The PDK used here is IHP SG13G2 with a modified .lib file: the timing, capacitance and power values were changed, while the .lef, .gds and wire RC files are unchanged. All results below are for the modified .lib, and differ from what the original PDK gives.

==> config.mk <==
export PLATFORM = ihp-sg13g2
export DESIGN_NAME = aes_spi_slave
export DESIGN_NICKNAME = d
export VERILOG_FILES = /design/src/rtl/aes_spi_slave.sv
export SDC_FILE = /design/constraint.sdc
export NUM_CORES = 1
export LEC_CHECK = 0
export BUFFER_PORTS_ARGS = -buffer_cell sg13g2_buf_4
export CAP_MARGIN = 20
export CORE_UTILIZATION = 50
export DETAILED_ROUTE_END_ITERATION = 16
export GPL_TIMING_DRIVEN = 0
export LIB_FILES = /design/modified/sg13g2_stdcell_typ_1p20V_25C.lib
export PLACE_DENSITY = 0.8
export SLEW_MARGIN = 30
export SYNTH_ARGS = -nofsm -noshare
export SYNTH_HDL_FRONTEND = slang
export SYNTH_SLANG_ARGS = --single-unit
==> constraint.sdc <==
create_clock -name clk -period 27.3 [get_ports clk]
set_input_delay 2.73 -clock clk [delete_from_list [all_inputs] [get_ports clk]]
set_output_delay 2.73 -clock clk [all_outputs]
set_load 0.02 [all_outputs]
==> src/rtl/aes_spi_slave.sv <==
// aes_spi_slave: SPI target front-end for an AES encrypt/decrypt core.
// Deserialises {message, key} from Mosi, pulses core_start, waits for
// core_done and serialises the 128-bit result on Miso, MSB first.
// Optional feature macro: AES_SPI_STATUS_HDR_EN prefixes the result with
// an 8'hA5 status header (136 TX bits instead of 128).
module aes_spi_slave #(
  parameter int unsigned nk = 4,
  parameter int unsigned nb = 4
) (
  input  logic              clk,
  input  logic              rst,
  input  logic              cs,
  input  logic              Mosi,
  output logic              Miso,
  output logic [32*nb-1:0]  core_msg,
  output logic [32*nk-1:0]  core_key,
  output logic              core_start,
  input  logic              core_done,
  input  logic [32*nb-1:0]  core_result,
  output logic              busy
);

  localparam int unsigned MW = 32 * nb;
  localparam int unsigned KW = 32 * nk;
  localparam int unsigned L  = MW + KW;
  localparam int unsigned CW = $clog2(L + 1);
`ifdef AES_SPI_STATUS_HDR_EN
  localparam int unsigned HW = 8;
`else
  localparam int unsigned HW = 0;
`endif
  localparam int unsigned T  = MW + HW;

  typedef enum logic [2:0] {
    IDLE  = 3'd0,
    RX    = 3'd1,
    START = 3'd2,
    WAIT  = 3'd3,
    TX    = 3'd4,
    HOLD  = 3'd5
  } state_t;

  state_t         state, state_nxt;
  logic [L-1:0]   rx_sr, rx_nxt;
  logic [T-1:0]   tx_sr, tx_nxt;
  logic [CW-1:0]  cnt, cnt_nxt;
  logic           miso_nxt;
  logic           start_nxt;
  logic           busy_nxt;
  logic [T-1:0]   payload;

  // Parallel views of the receive shift register: message first, key last
  assign core_msg = rx_sr[L-1 -: MW];
  assign core_key = rx_sr[KW-1:0];

  // TX frame: optional status header followed by the core result
`ifdef AES_SPI_STATUS_HDR_EN
  assign payload = {8'hA5, core_result};
`else
  assign payload = core_result;
`endif

  // Next-state, datapath and registered-output logic
  always_comb begin
    state_nxt = state;
    rx_nxt    = rx_sr;
    tx_nxt    = tx_sr;
    cnt_nxt   = cnt;
    miso_nxt  = 1'b0;

    case (state)
      IDLE: begin
        cnt_nxt = '0;
        if (cs) begin
          rx_nxt    = {rx_sr[L-2:0], Mosi};
          cnt_nxt   = CW'(1);
          state_nxt = RX;
        end
      end
      RX: begin
        rx_nxt  = {rx_sr[L-2:0], Mosi};
        cnt_nxt = cnt + CW'(1);
        if (cnt == CW'(L - 1)) begin
          cnt_nxt   = '0;
          state_nxt = START;
        end
      end
      START: begin
        state_nxt = WAIT;
      end
      WAIT: begin
        if (core_done) begin
          tx_nxt    = payload;
          miso_nxt  = payload[T-1];
          cnt_nxt   = '0;
          state_nxt = TX;
        end
      end
      TX: begin
        if (cnt == CW'(T - 1)) begin
          cnt_nxt   = '0;
          state_nxt = HOLD;
        end else begin
          tx_nxt   = {tx_sr[T-2:0], 1'b0};
          miso_nxt = tx_sr[T-2];
          cnt_nxt  = cnt + CW'(1);
        end
      end
      HOLD: begin
        state_nxt = HOLD;
      end
      default: begin
        state_nxt = IDLE;
        cnt_nxt   = '0;
      end
    endcase

    // Dropping chip-select aborts any transaction on the next edge
    if (!cs) begin
      state_nxt = IDLE;
      rx_nxt    = rx_sr;
      tx_nxt    = tx_sr;
      cnt_nxt   = '0;
      miso_nxt  = 1'b0;
    end

    start_nxt = (state_nxt == START);
    busy_nxt  = (state_nxt != IDLE);
  end

  // State, datapath and output registers
  always_ff @(posedge clk or posedge rst) begin
    if (rst) begin
      state      <= IDLE;
      rx_sr      <= '0;
      tx_sr      <= '0;
      cnt        <= '0;
      Miso       <= 1'b0;
      core_start <= 1'b0;
      busy       <= 1'b0;
    end else begin
      state      <= state_nxt;
      rx_sr      <= rx_nxt;
      tx_sr      <= tx_nxt;
      cnt        <= cnt_nxt;
      Miso       <= miso_nxt;
      core_start <= start_nxt;
      busy       <= busy_nxt;
    end
  end

endmodule
==> ihp-sg13g2_excerpts/config.mk <==
# Some lines of ihp-sg13g2/config.mk
# A value set with ?= is a default, which the design's own settings replace.
export DONT_USE_CELLS += \
sg13g2_lgcp_1 \
sg13g2_sighold \
sg13g2_slgcp_1 \
sg13g2_dfrbp_2
export CORE_MARGIN ?= 17.5
export PLACE_DENSITY ?= 0.65
export MIN_ROUTING_LAYER    ?= Metal2
export MAX_ROUTING_LAYER    ?= Metal5
==> ihp-sg13g2_excerpts/tech.lef <==
# Some lines of ihp-sg13g2/lef/sg13g2_tech.lef
LAYER Metal2
  TYPE ROUTING ;
  DIRECTION VERTICAL ;
  PITCH 0.48 ;
  WIDTH 0.20 ;
END Metal2
LAYER Metal3
  TYPE ROUTING ;
  DIRECTION HORIZONTAL ;
  PITCH 0.42 ;
  WIDTH 0.20 ;
END Metal3
LAYER Metal4
  TYPE ROUTING ;
  DIRECTION VERTICAL ;
  PITCH 0.48 ;
  WIDTH 0.20 ;
END Metal4
LAYER Metal5
  TYPE ROUTING ;
  DIRECTION HORIZONTAL ;
  PITCH 0.42 ;
  WIDTH 0.20 ;
END Metal5
# Some lines of ihp-sg13g2/lef/sg13g2_stdcell.lef
SITE CoreSite
  CLASS CORE ;
  SIZE 0.48 BY 3.78 ;
END CoreSite
==> ihp-sg13g2_excerpts/setRC.tcl <==
# Some lines of ihp-sg13g2/setRC.tcl
# kohm/um and pF/um, for estimates until the routed wires are extracted.
set_layer_rc -layer Metal2 -resistance 2.53519E-03 -capacitance 1.69121E-04
set_layer_rc -layer Metal3 -resistance 1.54329E-03 -capacitance 1.82832E-04
set_layer_rc -layer Metal4 -resistance 6.31424E-04 -capacitance 1.66454E-04
set_layer_rc -layer Metal5 -resistance 6.84051E-04 -capacitance 8.57431E-05
set_wire_rc -signal -resistance 2.07259E-03 -capacitance 1.73072E-04
set_wire_rc -clock -resistance 2.48603E-03 -capacitance 1.44812E-04
==> ihp-sg13g2_excerpts/modified/cells.lib <==
/* modified .lib (not the original values) */
/* An excerpt, not the whole library; the values are the modified ones that the flow read. It holds,
   for a selection of cell families, the type with the most total area after synthesis (run 1). Some
   cells of the worst setup path after layout (run 1) are included. Delay tables are given for some
   arcs of that path, cut to the rows and columns near its slews and loads. Of an arc's conditions,
   only those that set its delay on the path are kept. Further tables are examples, with their first
   few index points only. Other cells, attributes and tables are omitted. */
/* /design/modified/sg13g2_stdcell_typ_1p20V_25C.lib (modified) */
library (sg13g2_stdcell_typ_1p20V_25C) {
  delay_model : table_lookup;
  capacitive_load_unit (1,pf);
  leakage_power_unit : "1pW";
  time_unit : "1ns";
  voltage_unit : "1V";
  nom_voltage : 1.2;
  power_lut_template (POWER_7x7ds1) {
    variable_1 : input_transition_time;
    variable_2 : total_output_net_capacitance;
  }
  lu_table_template (TIMING_DELAY_7x7ds1) {
    variable_1 : input_net_transition;
    variable_2 : total_output_net_capacitance;
  }
  power_lut_template (passive_POWER_7x1ds1) {
    variable_1 : input_transition_time;
  }
  cell (sg13g2_a21oi_1) {
    area : 9.072;
    cell_leakage_power : 119.056;
    pin (Y) {
      direction : "output";
      function : "!((A1*A2)+B1)";
    }
    pin (A1) {
      direction : "input";
      capacitance : 0.00319476;
    }
    pin (A2) {
      direction : "input";
      capacitance : 0.00323246;
    }
    pin (B1) {
      direction : "input";
      capacitance : 0.00305099;
    }
  }
  cell (sg13g2_a221oi_1) {
    area : 14.5152;
    pin (Y) {
      direction : "output";
      function : "!((A1*A2)+(B1*B2)+C1)";
      timing () {
        related_pin : "C1";
        timing_sense : negative_unate;
        timing_type : combinational;
        when : "(!A1 * !A2 * B1 * !B2)";
        cell_rise (TIMING_DELAY_7x7ds1) {
          index_1 ("0.0966, 0.174");
          index_2 ("0.001, 0.0234");
          values ( \
            "0.0919104, 0.267985", \
            "0.112571, 0.301014" \
          );
        }
      }
    }
    pin (A1) {
      direction : "input";
      capacitance : 0.00314454;
    }
    pin (A2) {
      direction : "input";
      capacitance : 0.00318262;
    }
    pin (B1) {
      direction : "input";
      capacitance : 0.0031;
    }
    pin (B2) {
      direction : "input";
      capacitance : 0.00320183;
    }
    pin (C1) {
      direction : "input";
      capacitance : 0.00302725;
    }
  }
  cell (sg13g2_and2_1) {
    area : 9.072;
    cell_leakage_power : 272.468;
    pin (X) {
      direction : "output";
      function : "(A*B)";
      timing () {
        related_pin : "A";
        timing_sense : positive_unate;
        timing_type : combinational;
        cell_rise (TIMING_DELAY_7x7ds1) {
          index_1 ("0.0186, 0.0966, 0.174");
          index_2 ("0.001, 0.0234");
          values ( \
            "0.101435, 0.206675", \
            "0.150685, 0.257415", \
            "0.183005, 0.290998" \
          );
        }
      }
    }
    pin (A) {
      direction : "input";
      capacitance : 0.00251713;
    }
    pin (B) {
      direction : "input";
      capacitance : 0.00251076;
    }
  }
  cell (sg13g2_buf_1) {
    area : 7.2576;
    pin (X) {
      direction : "output";
      function : "A";
      timing () {
        related_pin : "A";
        timing_sense : positive_unate;
        timing_type : combinational;
        cell_rise (TIMING_DELAY_7x7ds1) {
          index_1 ("0.0186, 0.0966, 0.174");
          index_2 ("0.039, 0.0648, 0.108");
          values ( \
            "0.21927, 0.31853, 0.484337", \
            "0.266167, 0.365272, 0.531333", \
            "0.295793, 0.395065, 0.560904" \
          );
        }
      }
    }
    pin (A) {
      direction : "input";
      capacitance : 0.00226339;
    }
  }
  cell (sg13g2_buf_16) {
    area : 45.36;
    pin (X) {
      direction : "output";
      function : "A";
      timing () {
        related_pin : "A";
        timing_sense : positive_unate;
        timing_type : combinational;
        cell_rise (TIMING_DELAY_7x7ds1) {
          index_1 ("0.3294, 0.6408");
          index_2 ("0.001, 0.3744");
          values ( \
            "0.211874, 0.32426", \
            "0.279215, 0.405724" \
          );
        }
      }
    }
    pin (A) {
      direction : "input";
      capacitance : 0.0170499;
    }
  }
  cell (sg13g2_buf_2) {
    area : 9.072;
    cell_leakage_power : 199.7;
    pin (X) {
      direction : "output";
      function : "A";
      timing () {
        related_pin : "A";
        timing_sense : positive_unate;
        timing_type : combinational;
        cell_rise (TIMING_DELAY_7x7ds1) {
          index_1 ("0.0186, 0.0966");
          index_2 ("0.001, 0.0468, 0.078");
          values ( \
            "0.0773743, 0.174159, 0.234554", \
            "0.129042, 0.227318, 0.287647" \
          );
        }
      }
      internal_power () {
        related_pin : "A";
        rise_power (POWER_7x7ds1) {
          index_1 ("0.0186, 0.0966, 0.174");
          index_2 ("0.001, 0.0468, 0.078");
          values ( \
            "0.00981069, 0.0108063, 0.0108225", \
            "0.0095433, 0.0102862, 0.0105318", \
            "0.00961954, 0.0100235, 0.0101264" \
          );
        }
      }
    }
    pin (A) {
      direction : "input";
      capacitance : 0.00261926;
    }
  }
  cell (sg13g2_buf_8) {
    area : 23.5872;
    pin (X) {
      direction : "output";
      function : "A";
      timing () {
        related_pin : "A";
        timing_sense : positive_unate;
        timing_type : combinational;
        cell_rise (TIMING_DELAY_7x7ds1) {
          index_1 ("0.174, 0.3294");
          index_2 ("0.001, 0.1872");
          values ( \
            "0.163221, 0.268073", \
            "0.212305, 0.323316" \
          );
        }
      }
    }
    pin (A) {
      direction : "input";
      capacitance : 0.00856578;
    }
  }
  cell (sg13g2_dfrbpq_1) {
    area : 48.9888;
    cell_leakage_power : 975.086;
    pin (Q) {
      direction : "output";
      function : "IQ";
      timing () {
        related_pin : "CLK";
        timing_sense : non_unate;
        timing_type : rising_edge;
        cell_rise (TIMING_DELAY_7x7ds1) {
          index_1 ("0.0186, 0.0966");
          index_2 ("0.001, 0.0234");
          values ( \
            "0.24072, 0.341196", \
            "0.29858, 0.399941" \
          );
        }
      }
    }
    pin (CLK) {
      direction : "input";
      capacitance : 0.00221574;
      internal_power () {
        rise_power (passive_POWER_7x1ds1) {
          index_1 ("0.0186, 0.0966, 0.174");
          values ( \
            "0.00872697, 0.0084218, 0.00844265" \
          );
        }
      }
    }
    pin (D) {
      direction : "input";
      capacitance : 0.0011357;
    }
    pin (RESET_B) {
      direction : "input";
      capacitance : 0.00406933;
    }
    ff (IQ,IQN) {
      clear : "RESET_B'";
      clocked_on : "CLK";
      next_state : "D";
    }
  }
  cell (sg13g2_inv_1) {
    area : 5.4432;
    cell_leakage_power : 124.116;
    pin (Y) {
      direction : "output";
      function : "!(A)";
    }
    pin (A) {
      direction : "input";
      capacitance : 0.0028101;
    }
  }
  cell (sg13g2_inv_2) {
    area : 7.2576;
    pin (Y) {
      direction : "output";
      function : "!(A)";
      timing () {
        related_pin : "A";
        timing_sense : negative_unate;
        timing_type : combinational;
        cell_fall (TIMING_DELAY_7x7ds1) {
          index_1 ("0.0966, 0.174");
          index_2 ("0.001, 0.0468");
          values ( \
            "0.0506428, 0.173529", \
            "0.0635841, 0.223761" \
          );
        }
      }
    }
    pin (A) {
      direction : "input";
      capacitance : 0.00556138;
    }
  }
  cell (sg13g2_mux2_1) {
    area : 18.144;
    cell_leakage_power : 261.119;
    pin (X) {
      direction : "output";
      function : "(!S*A0)+(S*A1)";
      timing () {
        related_pin : "S";
        timing_sense : negative_unate;
        timing_type : combinational;
        when : "(A0 * !A1)";
        cell_fall (TIMING_DELAY_7x7ds1) {
          index_1 ("0.174, 0.3294");
          index_2 ("0.001, 0.0234, 0.039");
          values ( \
            "0.193266, 0.259153, 0.295551", \
            "0.223782, 0.289763, 0.326061" \
          );
        }
      }
      internal_power () {
        related_pin : "S";
        rise_power (POWER_7x7ds1) {
          index_1 ("0.0186, 0.0966, 0.174");
          index_2 ("0.001, 0.0234");
          values ( \
            "0.0100752, 0.0104977", \
            "0.00997383, 0.0103749", \
            "0.0099392, 0.0102617" \
          );
        }
      }
    }
    pin (A0) {
      direction : "input";
      capacitance : 0.00255811;
    }
    pin (A1) {
      direction : "input";
      capacitance : 0.00265384;
    }
    pin (S) {
      direction : "input";
      capacitance : 0.00464629;
    }
  }
  cell (sg13g2_nand3_1) {
    area : 9.072;
    cell_leakage_power : 110.725;
    pin (Y) {
      direction : "output";
      function : "!(A*B*C)";
      timing () {
        related_pin : "A";
        timing_sense : negative_unate;
        timing_type : combinational;
        cell_rise (TIMING_DELAY_7x7ds1) {
          index_1 ("0.0186, 0.0966");
          index_2 ("0.001, 0.0234");
          values ( \
            "0.0340727, 0.118885", \
            "0.0655613, 0.176049" \
          );
        }
      }
    }
    pin (A) {
      direction : "input";
      capacitance : 0.0024478;
    }
    pin (B) {
      direction : "input";
      capacitance : 0.00255807;
    }
    pin (C) {
      direction : "input";
      capacitance : 0.00253229;
    }
  }
  cell (sg13g2_nor2b_1) {
    area : 9.072;
    cell_leakage_power : 267.029;
    pin (Y) {
      direction : "output";
      function : "!(A+!B_N)";
      timing () {
        related_pin : "A";
        timing_sense : negative_unate;
        timing_type : combinational;
        cell_rise (TIMING_DELAY_7x7ds1) {
          index_1 ("0.0186, 0.0966");
          index_2 ("0.001, 0.0234, 0.039");
          values ( \
            "0.0346156, 0.164726, 0.253091", \
            "0.057089, 0.199293, 0.28777" \
          );
        }
      }
    }
    pin (A) {
      direction : "input";
      capacitance : 0.00239725;
    }
    pin (B_N) {
      direction : "input";
      capacitance : 0.00185806;
    }
  }
  cell (sg13g2_o21ai_1) {
    area : 9.072;
    cell_leakage_power : 148.169;
    pin (Y) {
      direction : "output";
      function : "!((A1+A2)*B1)";
      timing () {
        related_pin : "A1";
        timing_sense : negative_unate;
        timing_type : combinational;
        cell_rise (TIMING_DELAY_7x7ds1) {
          index_1 ("0.0186, 0.0966");
          index_2 ("0.001, 0.0234");
          values ( \
            "0.0568153, 0.190083", \
            "0.0810461, 0.217627" \
          );
        }
      }
    }
    pin (A1) {
      direction : "input";
      capacitance : 0.00273096;
    }
    pin (A2) {
      direction : "input";
      capacitance : 0.00270589;
    }
    pin (B1) {
      direction : "input";
      capacitance : 0.0025998;
    }
  }
  cell (sg13g2_or2_1) {
    area : 9.072;
    cell_leakage_power : 147.066;
    pin (X) {
      direction : "output";
      function : "(A+B)";
      timing () {
        related_pin : "A";
        timing_sense : positive_unate;
        timing_type : combinational;
        cell_rise (TIMING_DELAY_7x7ds1) {
          index_1 ("0.0186, 0.0966, 0.174");
          index_2 ("0.001, 0.0234, 0.039");
          values ( \
            "0.071022, 0.15415, 0.208875", \
            "0.117848, 0.201635, 0.256428", \
            "0.148046, 0.232929, 0.287669" \
          );
        }
      }
    }
    pin (A) {
      direction : "input";
      capacitance : 0.00204906;
    }
    pin (B) {
      direction : "input";
      capacitance : 0.00190661;
    }
  }
  cell (sg13g2_xor2_1) {
    area : 14.5152;
    cell_leakage_power : 310.493;
    pin (X) {
      direction : "output";
      function : "(A^B)";
      timing () {
        related_pin : "A";
        timing_sense : non_unate;
        timing_type : combinational;
        cell_rise (TIMING_DELAY_7x7ds1) {
          index_1 ("0.0186, 0.0966, 0.174");
          index_2 ("0.001, 0.0234");
          values ( \
            "0.0869148, 0.282187", \
            "0.129263, 0.331175", \
            "0.155178, 0.372412" \
          );
        }
      }
    }
    pin (A) {
      direction : "input";
      capacitance : 0.0052282;
    }
    pin (B) {
      direction : "input";
      capacitance : 0.00467341;
    }
  }
}
(results with the modified .lib)
# The excerpt's cells in the synthesized netlist (run 1)

Instances and area:

| cell             | number | total area (um2) |
|---|---|---|
| dfrbpq_1         | 398    | 19497.5 |
| mux2_1           | 513    | 9307.9 |
| buf_2            | 35     | 317.5 |
| buf_16           | 4      | 181.4 |
| a21oi_1          | 14     | 127.0 |
| buf_1            | 15     | 108.9 |
| and2_1           | 11     | 99.8 |
| a221oi_1         | 5      | 72.6 |
| buf_8            | 3      | 70.8 |
| nand3_1          | 7      | 63.5 |
| o21ai_1          | 7      | 63.5 |
| nor2b_1          | 6      | 54.4 |
| inv_1            | 7      | 38.1 |
| xor2_1           | 1      | 14.5 |
| or2_1            | 1      | 9.1 |
| inv_2            | 1      | 7.3 |
| other types (13) | 42     | 457.2 |
| total            | 1070   | 30491.0 |

# Worst setup path after layout (run 1), arc by arc

Loads are pin plus wire capacitance. Wire resistance can move a delay away from a plain table lookup.

Path type: in2reg
Arrival at the input port: 2.7300 ns

Arcs:

| cell     | pins  | edge in and out | input wire delay (ns) | slew at the input (ns) | fanout | load (pF) | cell delay (ns) | arrival at the output (ns) |
|---|---|---|---|---|---|---|---|---|
| buf_2    | A->X  | rise->rise      | 0.0002                | 0.0005                 | 8      | 0.0406    | 0.1482          | 2.8785 |
| inv_2    | A->Y  | rise->fall      | 0.0004                | 0.1257                 | 3      | 0.0200    | 0.1120          | 2.9908 |
| buf_1    | A->X  | fall->fall      | 0.0002                | 0.0816                 | 8      | 0.0359    | 0.2254          | 3.2164 |
| a221oi_1 | C1->Y | fall->rise      | 0.0006                | 0.1611                 | 1      | 0.0090    | 0.1761          | 3.3932 |
| buf_8    | A->X  | rise->rise      | 0.0000                | 0.1876                 | 3      | 0.0387    | 0.1886          | 3.5818 |
| buf_1    | A->X  | rise->rise      | 0.0004                | 0.0536                 | 8      | 0.0910    | 0.4383          | 4.0206 |
| buf_16   | A->X  | rise->rise      | 0.0011                | 0.5146                 | 3      | 0.0322    | 0.2620          | 4.2836 |
| buf_1    | A->X  | rise->rise      | 0.0004                | 0.0603                 | 8      | 0.0744    | 0.3795          | 4.6635 |
| buf_16   | A->X  | rise->rise      | 0.0018                | 0.4228                 | 3      | 0.0184    | 0.2375          | 4.9028 |
| buf_1    | A->X  | rise->rise      | 0.0002                | 0.0515                 | 8      | 0.0532    | 0.2935          | 5.1964 |
| mux2_1   | S->X  | rise->fall      | 0.0007                | 0.3051                 | 1      | 0.0044    | 0.2291          | 5.4262 |

Data arrival time: 5.4262 ns
Required time: 27.6134 ns
Slack: 22.1872 ns

(results with the modified .lib)
==> flow_metrics.tcl, run 1 <==
set metrics [dict create \
    reg2reg_from "state[0]" \
    maxCapViolations 0 \
    p_leak_nw 2424 \
    clk_latency_ns 0.50 \
    netlist_area_mm2 0.03049 \
    start_util_pct 51.18 \
    ir_drop_mv 0.4166 \
    post-route-min-period_ns 5.113 \
    timing.final.max_slew_violations 0 \
    fmax_ghz 0.1956 \
    run_status "completed" \
    crit_type "primary input to flip-flop" \
    required_ns 27.61 \
    dr.pass1.iters 6 \
    gr-usage-all-layers_pct 9.882 \
    design.portCount 392 \
    vias 10260 \
    clk_root_buffer_cell "buf_8" \
    htree_levels 3 \
    setup_tns_ns 0 \
    multiInputGateArea_mm2 0.01010 \
    tightest_slew_ns 0.5146 \
    layout.nets 1786 \
    via_per_inst 6.186 \
    crit_top_cell "buf_1" \
    core_area_mm2 0.05957 \
    endpoint "tx_sr[4]" \
    start_kind "primary input" \
    hold_start "tx_sr[1]" \
    arrival_ns 5.43 \
    fillers 2464 \
    cp_slowest_stage_delay_ns 0.44 \
    netlist_instances 1070 \
    max_slew_margin_pct 79.48 \
    grt_pass1_wl_mm 91.22 \
    reg2reg_to "tx_sr[4]" \
    power_density_mw_per_mm2 30.72 \
    setup_viol 0 \
    wl_per_cell_um 36.69 \
    antenna_found_initial 0 \
    portBuffers 390 \
    ctsHoldBuffers 0 \
    seq_area_mm2 0.01950 \
    drive_gt1_share_pct 31.06 \
    grt_setup_unrepaired "no" \
    cts_setup_buffers 0 \
    skew_ns 0.01299 \
    die_w_um 281.9 \
    hpwl_mm 48.15 \
    finalHoldViolCount 0 \
    die-area_mm2 0.07949 \
    crit_path_top_delay_cell "buf_1" \
    cts_sinks 398 \
    final.period_utilization_pct 18.73 \
    dieHeight_um 281.9 \
    drv_fanout 0 \
    synth-seq-cells 398 \
    critPathMaxFanout 8 \
    fin_util_pct 66.94 \
    grt_overflow_total 0 \
    crit_chain "buf_2, inv_2, buf_1, a221oi_1, buf_8, buf_1, buf_16, buf_1, buf_16, buf_1, mux2_1" \
    worst_setup_path_end_kind "flip-flop" \
    area_growth_pct 30.78 \
    well_tap_count 0 \
    cts_resized 0 \
    yosysWarnings 1 \
    hp-class "flip-flop to flip-flop" \
    synth.net_count 1203 \
    cts_tree "built" \
    rr_worst_depth 12 \
    drc 0 \
    gp_congestion 0.5964 \
    ant_nets 0 \
    grt_pass1_vias 11550 \
    crit_path_start "cs" \
    ys_seq_area_share_pct 63.95 \
    grt_max_degree 9 \
    routed_wirelength_mm 60.83 \
    clockBufferDepth 3 \
    syn-mean-instance-area_um2 28.50 \
    path_clk_slew_ns 0.04 \
    antenna_cells 0 \
    drtIter0Drc 494 \
    cts_made_buffers 59 \
    r2r_slack_ns 24.08 \
    num_rows 64 \
    synthDistinctLibCells 29 \
]
## synth_stat cells (all sizes together)
cell | number | share of area (%)
nand2 | 9 | 0.23
a221oi | 5 | 0.24
nor4 | 2 | 0.071
or2 | 1 | 0.030
nand3b | 2 | 0.083
a21o | 1 | 0.042
nor3 | 3 | 0.11
and2 | 11 | 0.33
buf | 69 | 2.8
nor2b | 8 | 0.26
mux2 | 513 | 31
nand2b | 2 | 0.060
xor2 | 1 | 0.048
nand3 | 7 | 0.21
nand4 | 2 | 0.071
o21ai | 7 | 0.21
dfrbpq | 398 | 64
inv | 8 | 0.15
a22oi | 1 | 0.036
a21oi | 14 | 0.42
nor2 | 6 | 0.14
## worst min path at each step
stage / slack (ns) / cells past startpoint / to
floorplan: 0.41 / 1 / tx_sr[126]
global placement: 0.42 / 1 / tx_sr[5]
detailed placement: 0.42 / 1 / tx_sr[2]
CTS: 0.44 / 1 / tx_sr[80]
global route: 0.45 / 1 / tx_sr[34]
finish: 0.44 / 1 / tx_sr[1]
## power by group
group          internal (mW)  total, mW  switching [mW]
clock network          0.324      0.479           0.153
registers              0.646      0.658          0.0114
logic                 0.0530     0.0881          0.0348
## layout make-up
cell class | count | share of cell area, %
Inverter | 8 | 0.1138
Buffer | 69 | 2.139
Sequential cell | 398 | 48.89
Clock buffer | 66 | 6.939
Timing Repair Buffer | 522 | 16.60
Multi-Input combinational cell | 595 | 25.32
## cells in the final DEF (no fill, tap or decap), types with 5 or more instances in the layout
cell        n
o21ai_1     7
nor2b_1     6
mux2_1    513
buf_4     403
buf_2      35
nor2_1      6
buf_16     60
a21oi_1    14
buf_1     147
buf_8      12
dfrbpq_1  398
inv_1       7
a221oi_1    5
nand2_1     8
and2_1     11
nand3_1     7
## kinds of logic (layout without fill, tap and decap cells)
logic type	after synthesis	count (layout)	synth area share, %
simple gates	53	53	1.595
buf+inv	77	665	2.946
flops	398	398	63.95
xor+xnor	1	1	0.04760
compound gates	28	28	0.9401
mux	513	513	30.53
## critical path, delay by kind of cell
| kind | cells | cell delay [ns] |
|---|---|---|
| compound gates | 1 | 0.18 |
| mux | 1 | 0.23 |
| buf+inv | 9 | 2.29 |
## stage by stage
step / power [mW] / cells / hold slack (ns) / cell area (um^2) / setup slack, ns
after floorplan: 0.7228 / 1070 / 0.4064 / 30490 / 15.64
after global placement: 0.7703 / 1460 / 0.4192 / 36150 / 11.95
after detailed placement: 0.7541 / 1592 / 0.4218 / 37110 / 21.65
after CTS: 1.230 / 1658 / 0.4411 / 39880 / 22.18
final: 1.225 / 1658 / 0.4355 / 39880 / 22.19
after global routing: 1.259 / 1658 / 0.4484 / 39880 / 22.02
## routing by layer
metal   GRT usage, %  wire [um]
Metal2         23.49      31840
Metal3         16.67      28670
Metal5             0          0
Metal4             0        326
## flip-flops by register name, indices dropped and copies added (netlist names)
register and cells:
busy 1, cnt 9, tx_sr 127, state 3, core_start 1, rx_sr 256, Miso 1
No activity file was read; power rests on OpenSTA's default activity.
==> run 2: changes to the inputs <==
--- a/config.mk
+++ b/config.mk
@@ -5,13 +5,14 @@
 export SDC_FILE = /design/constraint.sdc
 export NUM_CORES = 1
 export LEC_CHECK = 0
+export ABC_AREA = 1
 export BUFFER_PORTS_ARGS = -buffer_cell sg13g2_buf_4
 export CAP_MARGIN = 20
-export CORE_UTILIZATION = 50
+export CORE_UTILIZATION = 49
 export DETAILED_ROUTE_END_ITERATION = 16
 export GPL_TIMING_DRIVEN = 0
 export LIB_FILES = /design/modified/sg13g2_stdcell_typ_1p20V_25C.lib
-export PLACE_DENSITY = 0.8
+export PLACE_DENSITY = 0.82
 export SLEW_MARGIN = 30
 export SYNTH_ARGS = -nofsm -noshare
 export SYNTH_HDL_FRONTEND = slang
==> constraint.sdc (replaced) <==
create_clock -name clk -period 4.49 [get_ports clk]
set_input_delay 0.449 -clock clk [delete_from_list [all_inputs] [get_ports clk]]
set_output_delay 0.449 -clock clk [all_outputs]
set_load 0.02 [all_outputs]
(results with the modified .lib)
==> run 2 against run 1 <==
  * Final cell count up 18%
  * Largest power group unchanged
  * Via count up 18%
  * Wire length up 5.8%
  * Worst setup slack worse by 21 ns
  * Total power rose to 6.1 times the previous value
  * First-iteration DRC count up 46%
==> flow_metrics.tcl, run 2 <==
set metrics [dict create \
    crit_top_cell "buf_1" \
    dieHeight_um 285.4 \
    timing.final.max_slew_violations 0 \
    crit_path_start "state[1]" \
    num_rows 65 \
    cts_setup_buffers 0 \
    p_total_mw 7.497 \
    hp-class "primary input to flip-flop" \
    cts_made_buffers 59 \
    ir_drop_mv 3.258 \
    htree_levels 3 \
    via_per_inst 6.220 \
    gr-usage-all-layers_pct 10.07 \
    grt_setup_unrepaired "no" \
    synth_top_cell_by_area "dfrbpq_1" \
    fmax_ghz 0.3117 \
    syn-mean-instance-area_um2 22.89 \
    grt_pass1_vias 12880 \
    layout.nets 2081 \
    synthDistinctLibCells 25 \
    ant_nets 0 \
    netlist_area_mm2 0.03072 \
    hpwl_mm 50.91 \
    die-area_mm2 0.08145 \
    netlist_instances 1342 \
    yosysWarnings 1 \
    synth_most_common_cell "dfrbpq_1" \
    clk_latency_ns 0.49 \
    antenna_cells 0 \
    path_clk_slew_ns 0.04 \
    setup_tns_ns 0 \
    area_growth_pct 31.13 \
    maxCapViolations 0 \
    synth_top_area_share_pct 63.46 \
    clockBufferDepth 3 \
    grt_overflow_total 0 \
    core_area_mm2 0.06144 \
    cts_tree "built" \
    cp_slowest_stage_delay_ns 0.59 \
    drive_gt1_share_pct 30.11 \
    portBuffers 391 \
    synthFlopType "dfrbpq_1" \
    vias 12150 \
    synth.net_count 1475 \
    start_util_pct 50.00 \
    routed_wirelength_mm 64.33 \
    required_ns 4.78 \
    wl_metal3_mm 26.66 \
    yosys-top-cells-count "398 x dfrbpq_1, 252 x mux2_1, 144 x nor2_1, 139 x o21ai_1, 127 x nand2b_1" \
    path_delay_family "buffers and inverters" \
    reg2reg_from "state[1]" \
    synth-seq-cells 398 \
    setup_viol 0 \
    top_register "rx_sr" \
    ctsHoldBuffers 0 \
    layout_common_cells "418 x buf_4, 398 x dfrbpq_1, 252 x mux2_1, 180 x buf_1, 144 x nor2_1" \
    die_w_um 285.4 \
    worst_setup_path_end_kind "flip-flop" \
    dr_wl_metal4_mm 1.341 \
    skew_ns 0.01115 \
    final_common_cell "buf_4" \
    tightest_slew_ns 0.7346 \
    crit_path_top_delay_cell "buf_1" \
    largest_reg_flops 256 \
    p_leak_nw 2575 \
    grt_max_degree 9 \
    cts_resized 0 \
    crit_chain "inv_1, nor2_1, nand3_1, inv_1, nor2_2, nor2_2, buf_8, buf_1, buf_16, buf_1, buf_16, buf_1, a21oi_2" \
    drv_fanout 0 \
    gp_congestion 0.5667 \
    netlist_top_cells_area "dfrbpq_1 63%, mux2_1 15%, o21ai_1 4.1%, nand2b_1 3.8%, nor2_1 3.4%" \
    run_status "completed" \
    design.portCount 392 \
    dr.pass1.iters 5 \
    final.period_utilization_pct 71.46 \
    finalHoldViolCount 0 \
    post-route-min-period_ns 3.208 \
    drtIter0Drc 721 \
    start_kind "flip-flop" \
    arrival_ns 3.49 \
    wl_per_cell_um 32.94 \
    clk_root_buffer_cell "buf_8" \
    ys_seq_area_share_pct 63.46 \
    metal2Wirelength_mm 36.29 \
    critPathBufInv 8 \
    critPathMaxFanout 8 \
    hold_start "core_result[127]" \
    grt_pass1_wl_mm 96.42 \
    max_slew_margin_pct 70.70 \
    cts_sinks 398 \
    reg_top3 "rx_sr: 256 flops, tx_sr: 127 flops, cnt: 9 flops" \
    well_tap_count 0 \
    crit_type "flip-flop to flip-flop" \
    drc 0 \
    antenna_found_initial 0 \
    power_density_mw_per_mm2 186.1 \
]
-- run 2: final cells by class --
| cell class | instances | area, um^2 |
|---|---|---|
| Fill cell | 2708 | 21160 |
| Buffer | 87 | 1152 |
| Multi-Input combinational cell | 840 | 9979 |
| Inverter | 17 | 99.79 |
| Sequential cell | 398 | 19500 |
| Clock buffer | 66 | 2767 |
| Timing Repair Buffer | 545 | 6793 |
-- run 2: path summary, 6_finish.rpt --
kind / depth (start not counted) / to / slack [ns]
setup reg to reg: 13 / tx_sr[21] / 1.28
hold reg to reg: 2 / cnt[3] / 0.42
setup / recovery: 13 / tx_sr[21] / 1.28
hold / removal: 3 / Miso / 0.19
max in group asynchronous: 7 / rx_sr[250] / 2.45
min in group asynchronous: 4 / rx_sr[116] / 0.78
-- run 2: worst register-to-register path, stage by stage (launching register included) --
cell	delay (ns)
dfrbpq_1	0.34
inv_1	0.09
nor2_1	0.08
nand3_1	0.11
inv_1	0.14
nor2_2	0.06
nor2_2	0.08
buf_8	0.13
buf_1	0.35
buf_16	0.23
buf_1	0.59
buf_16	0.30
buf_1	0.35
a21oi_2	0.13
-- run 2: per-stage QoR --
step	hold WS [ns]	instance area (um^2)	worst slack, ns	utilization, %	instances
2_1_floorplan	0.3733	30730	1.500	-	1342
3_5_place_dp	0.3997	37520	1.194	61.07	1887
6_report	0.1935	40290	1.282	65.57	1953
4_1_cts	0.1605	40290	1.189	65.57	1953
3_3_place_gp	0.3852	36400	0.3350	59.25	1733
5_1_grt	0.1443	40290	0.9530	65.57	1953
-- run 2: power by group --
group	total [mW]	switching [mW]	internal, mW
Clock	2.91	0.936	1.97
Sequential	3.99	0.0718	3.92
Combinational	0.598	0.265	0.332
-- run 2: metal layers --
layer | part of all wire (%) | track usage, % | up-vias
Metal5 | 0.047 | 0 | -
Metal4 | 2.1 | 0.2157 | 6
Metal3 | 41 | 15.03 | 219
Metal2 | 56 | 26.17 | 5768
Metal1 | - | - | 6154
-- run 2: logic make-up (layout without fill, tap and decap cells) --
kind of cell | count (synthesis) | in the layout | synth area share [%]
AOI/OAI and AO/OA | 280 | 280 | 9.354
and+or+nand+nor | 308 | 308 | 8.244
buffers and inverters | 104 | 715 | 4.057
muxes | 252 | 252 | 14.88
DFF | 398 | 398 | 63.46
==> run 3: changes to the inputs <==
--- a/config.mk
+++ b/config.mk
@@ -5,14 +5,14 @@
 export SDC_FILE = /design/constraint.sdc
 export NUM_CORES = 1
 export LEC_CHECK = 0
-export ABC_AREA = 1
+export ABC_AREA = 0
 export BUFFER_PORTS_ARGS = -buffer_cell sg13g2_buf_4
 export CAP_MARGIN = 20
-export CORE_UTILIZATION = 49
+export CORE_UTILIZATION = 50
 export DETAILED_ROUTE_END_ITERATION = 16
 export GPL_TIMING_DRIVEN = 0
 export LIB_FILES = /design/modified/sg13g2_stdcell_typ_1p20V_25C.lib
-export PLACE_DENSITY = 0.82
+export PLACE_DENSITY = 0.8
 export SLEW_MARGIN = 30
 export SYNTH_ARGS = -nofsm -noshare
 export SYNTH_HDL_FRONTEND = slang
==> constraint.sdc (replaced) <==
create_clock -name clk -period 3 [get_ports clk]
set_input_delay 0.3 -clock clk [delete_from_list [all_inputs] [get_ports clk]]
set_output_delay 0.3 -clock clk [all_outputs]
set_load 0.02 [all_outputs]
(results with the modified .lib)
==> run 3 against run 2 <==
  * Worst setup slack got worse by 1.1 ns
  * Cell area decreased by 1.0%
  * Sequential share of layout area increased by 0.49 points
  * Sequential cell count unchanged
  * Clock skew increased by 0.0012 ns
  * Via count decreased by 16%
  * Critical path type unchanged
  * Highest routed layer is now Metal4
==> flow_metrics.tcl, run 3 (synthesis gave the netlist of run 1 again) <==
set metrics [dict create \
    cts_setup_buffers 0 \
    drc 0 \
    clk_root_buffer_cell "buf_8" \
    reg_top3 "rx_sr: 256 flops, tx_sr: 127 flops, cnt: 9 flops" \
    p_switching_mw 1.806 \
    drtIter0Drc 444 \
    post-place-cells 1591 \
    power_frac_seq_pct 53.8 \
    design_area_mm2 0.03988 \
    crit_top_cell "buf_2" \
    clockBufferDepth 3 \
    power_frac_clock_pct 39.0 \
    vias 10160 \
    p_int_mw 9.309 \
    run_status "completed" \
    routed_wirelength_mm 60.93 \
    cts_tree "built" \
    tightest_slew_ns 0.3532 \
    worst_setup_path_end_kind "flip-flop" \
    grt_max_degree 9 \
    drive_gt1_share_pct 31.38 \
    final.period_utilization_pct 94.11 \
    crit_chain "buf_2, buf_1, nor2b_2, nand2_2, a221oi_1, buf_8, buf_2, buf_16, buf_2, buf_16, buf_1, mux2_1" \
    dieHeight_um 281.9 \
    cts_sinks 398 \
    via_per_inst 6.132 \
    layout_common_cells "513 x mux2_1, 403 x buf_4, 398 x dfrbpq_1, 142 x buf_1, 60 x buf_16" \
    grt_pass1_vias 11410 \
    power_frac_comb_pct 7.2 \
    reg2reg_to "tx_sr[11]" \
    crit_type "flip-flop to flip-flop" \
    ir_drop_mv 3.395 \
    arrival_ns 3.13 \
    timing.final.max_slew_violations 0 \
    top_register "rx_sr" \
    crit_path_top_delay_cell "dfrbpq_1" \
    dr.pass1.iters 4 \
    design.portCount 392 \
    portBuffers 390 \
    largest_reg_flops 256 \
    start_kind "flip-flop" \
    start_util_pct 51.18 \
    p_total_mw 11.12 \
    core_area_mm2 0.05957 \
    skew_ns 0.01232 \
    well_tap_count 0 \
    reg2reg_from "state[0]" \
    setup_tns_ns 0 \
    placed_cell_area_mm2 0.03711 \
    maxCapViolations 0 \
    ant_nets 0 \
    r2r_slack_ns 0.18 \
    hold_depth 2 \
    grt_overflow_total 0 \
    die-area_mm2 0.07949 \
    wl_per_cell_um 36.77 \
    hpwl_mm 48.12 \
    antenna_cells 0 \
    fin_hold_ws_ns 0.05224 \
    cts_made_buffers 59 \
    p_leak_nw 2424 \
    critPathMaxFanout 8 \
    layout.nets 1785 \
    grt_pass1_wl_mm 90.91 \
    htree_levels 3 \
    rr_worst_depth 12 \
    die_w_um 281.9 \
    grt_setup_unrepaired "no" \
    cp_slowest_stage_delay_ns 0.28 \
    fmax_ghz 0.3542 \
    area_growth_pct 30.80 \
    path_clk_slew_ns 0.04 \
    min_to "rx_sr[0]" \
    hp-class "primary input to flip-flop" \
    setup_viol 0 \
    final_common_cell "mux2_1" \
    gr-usage-all-layers_pct 9.850 \
    num_rows 64 \
    fin_cells 1657 \
    post-route-min-period_ns 2.823 \
    power_density_mw_per_mm2 278.8 \
    required_ns 3.31 \
    antenna_found_initial 0 \
    gp_congestion 0.5866 \
    hold_start "Mosi" \
    clk_latency_ns 0.49 \
    max_slew_margin_pct 85.91 \
    finalHoldViolCount 0 \
    ctsHoldBuffers 0 \
    drv_fanout 0 \
    p_sw_share_pct 16.25 \
]
-- run 3: worst max path at each step --
stage,depth (start not counted),slack [ns],endpoint,startpoint
final,12,0.18,tx_sr[11],state[0]
after detailed placement,12,-0.44,tx_sr[4],core_done
after CTS,12,0.04,tx_sr[11],state[0]
after floorplan,1,0.16,Miso,rst
after global routing,12,0.004,tx_sr[24],state[0]
after global placement,2,-0.95,rx_sr[150],rst
-- run 3: cell type report --
type / count / area (um^2)
plain buffers: 69 / 852.8
repair buffers: 521 / 6619
flip-flops and latches: 398 / 19500
clock buffers: 66 / 2767
fillers: 2474 / 19690
multi-input cells: 595 / 10100
inverters: 8 / 50.80
-- run 3: power groups by stage --
stage | Clock, mW | Combinational, mW | Sequential, mW
floorplan | 0 | 0.328 | 6.13
global placement | 0 | 0.756 | 6.09
detailed placement | 0 | 0.809 | 6.05
CTS | 4.38 | 0.810 | 5.99
global route | 4.57 | 0.853 | 6.00
finish | 4.34 | 0.797 | 5.98
-- run 3: critical path, delay by kind of cell (launching register included) --
kind                   cells  cell delay, ns
AOI/OAI and AO/OA          1            0.23
DFF                        1            0.28
and+or+nand+nor            2            0.19
buffers and inverters      8            1.72
muxes                      1            0.22
-- run 3: stage by stage --
| step | utilization, % | setup slack [ns] |
|---|---|---|
| 2_1_floorplan | - | 0.1592 |
| 3_3_place_gp | 60.70 | -0.9529 |
| 3_5_place_dp | 62.29 | -0.4389 |
| 4_1_cts | 66.94 | 0.03517 |
| 5_1_grt | 66.95 | 0.003974 |
| 6_report | 66.95 | 0.1766 |
-- run 3: what timing repair did --
action | 4_1_cts | 5_1_grt
resized for setup | 2 | 2
endpoints found under the setup margin | 30 | 25
gates cloned | 0 | 0
-- run 3: per-layer routing --
metal,part of all wire [%],wire [um],track usage (%)
Metal5,0,0,0
Metal4,0.92,559,0.1615
Metal3,48,28980,16.79
Metal2,52,31390,23.04
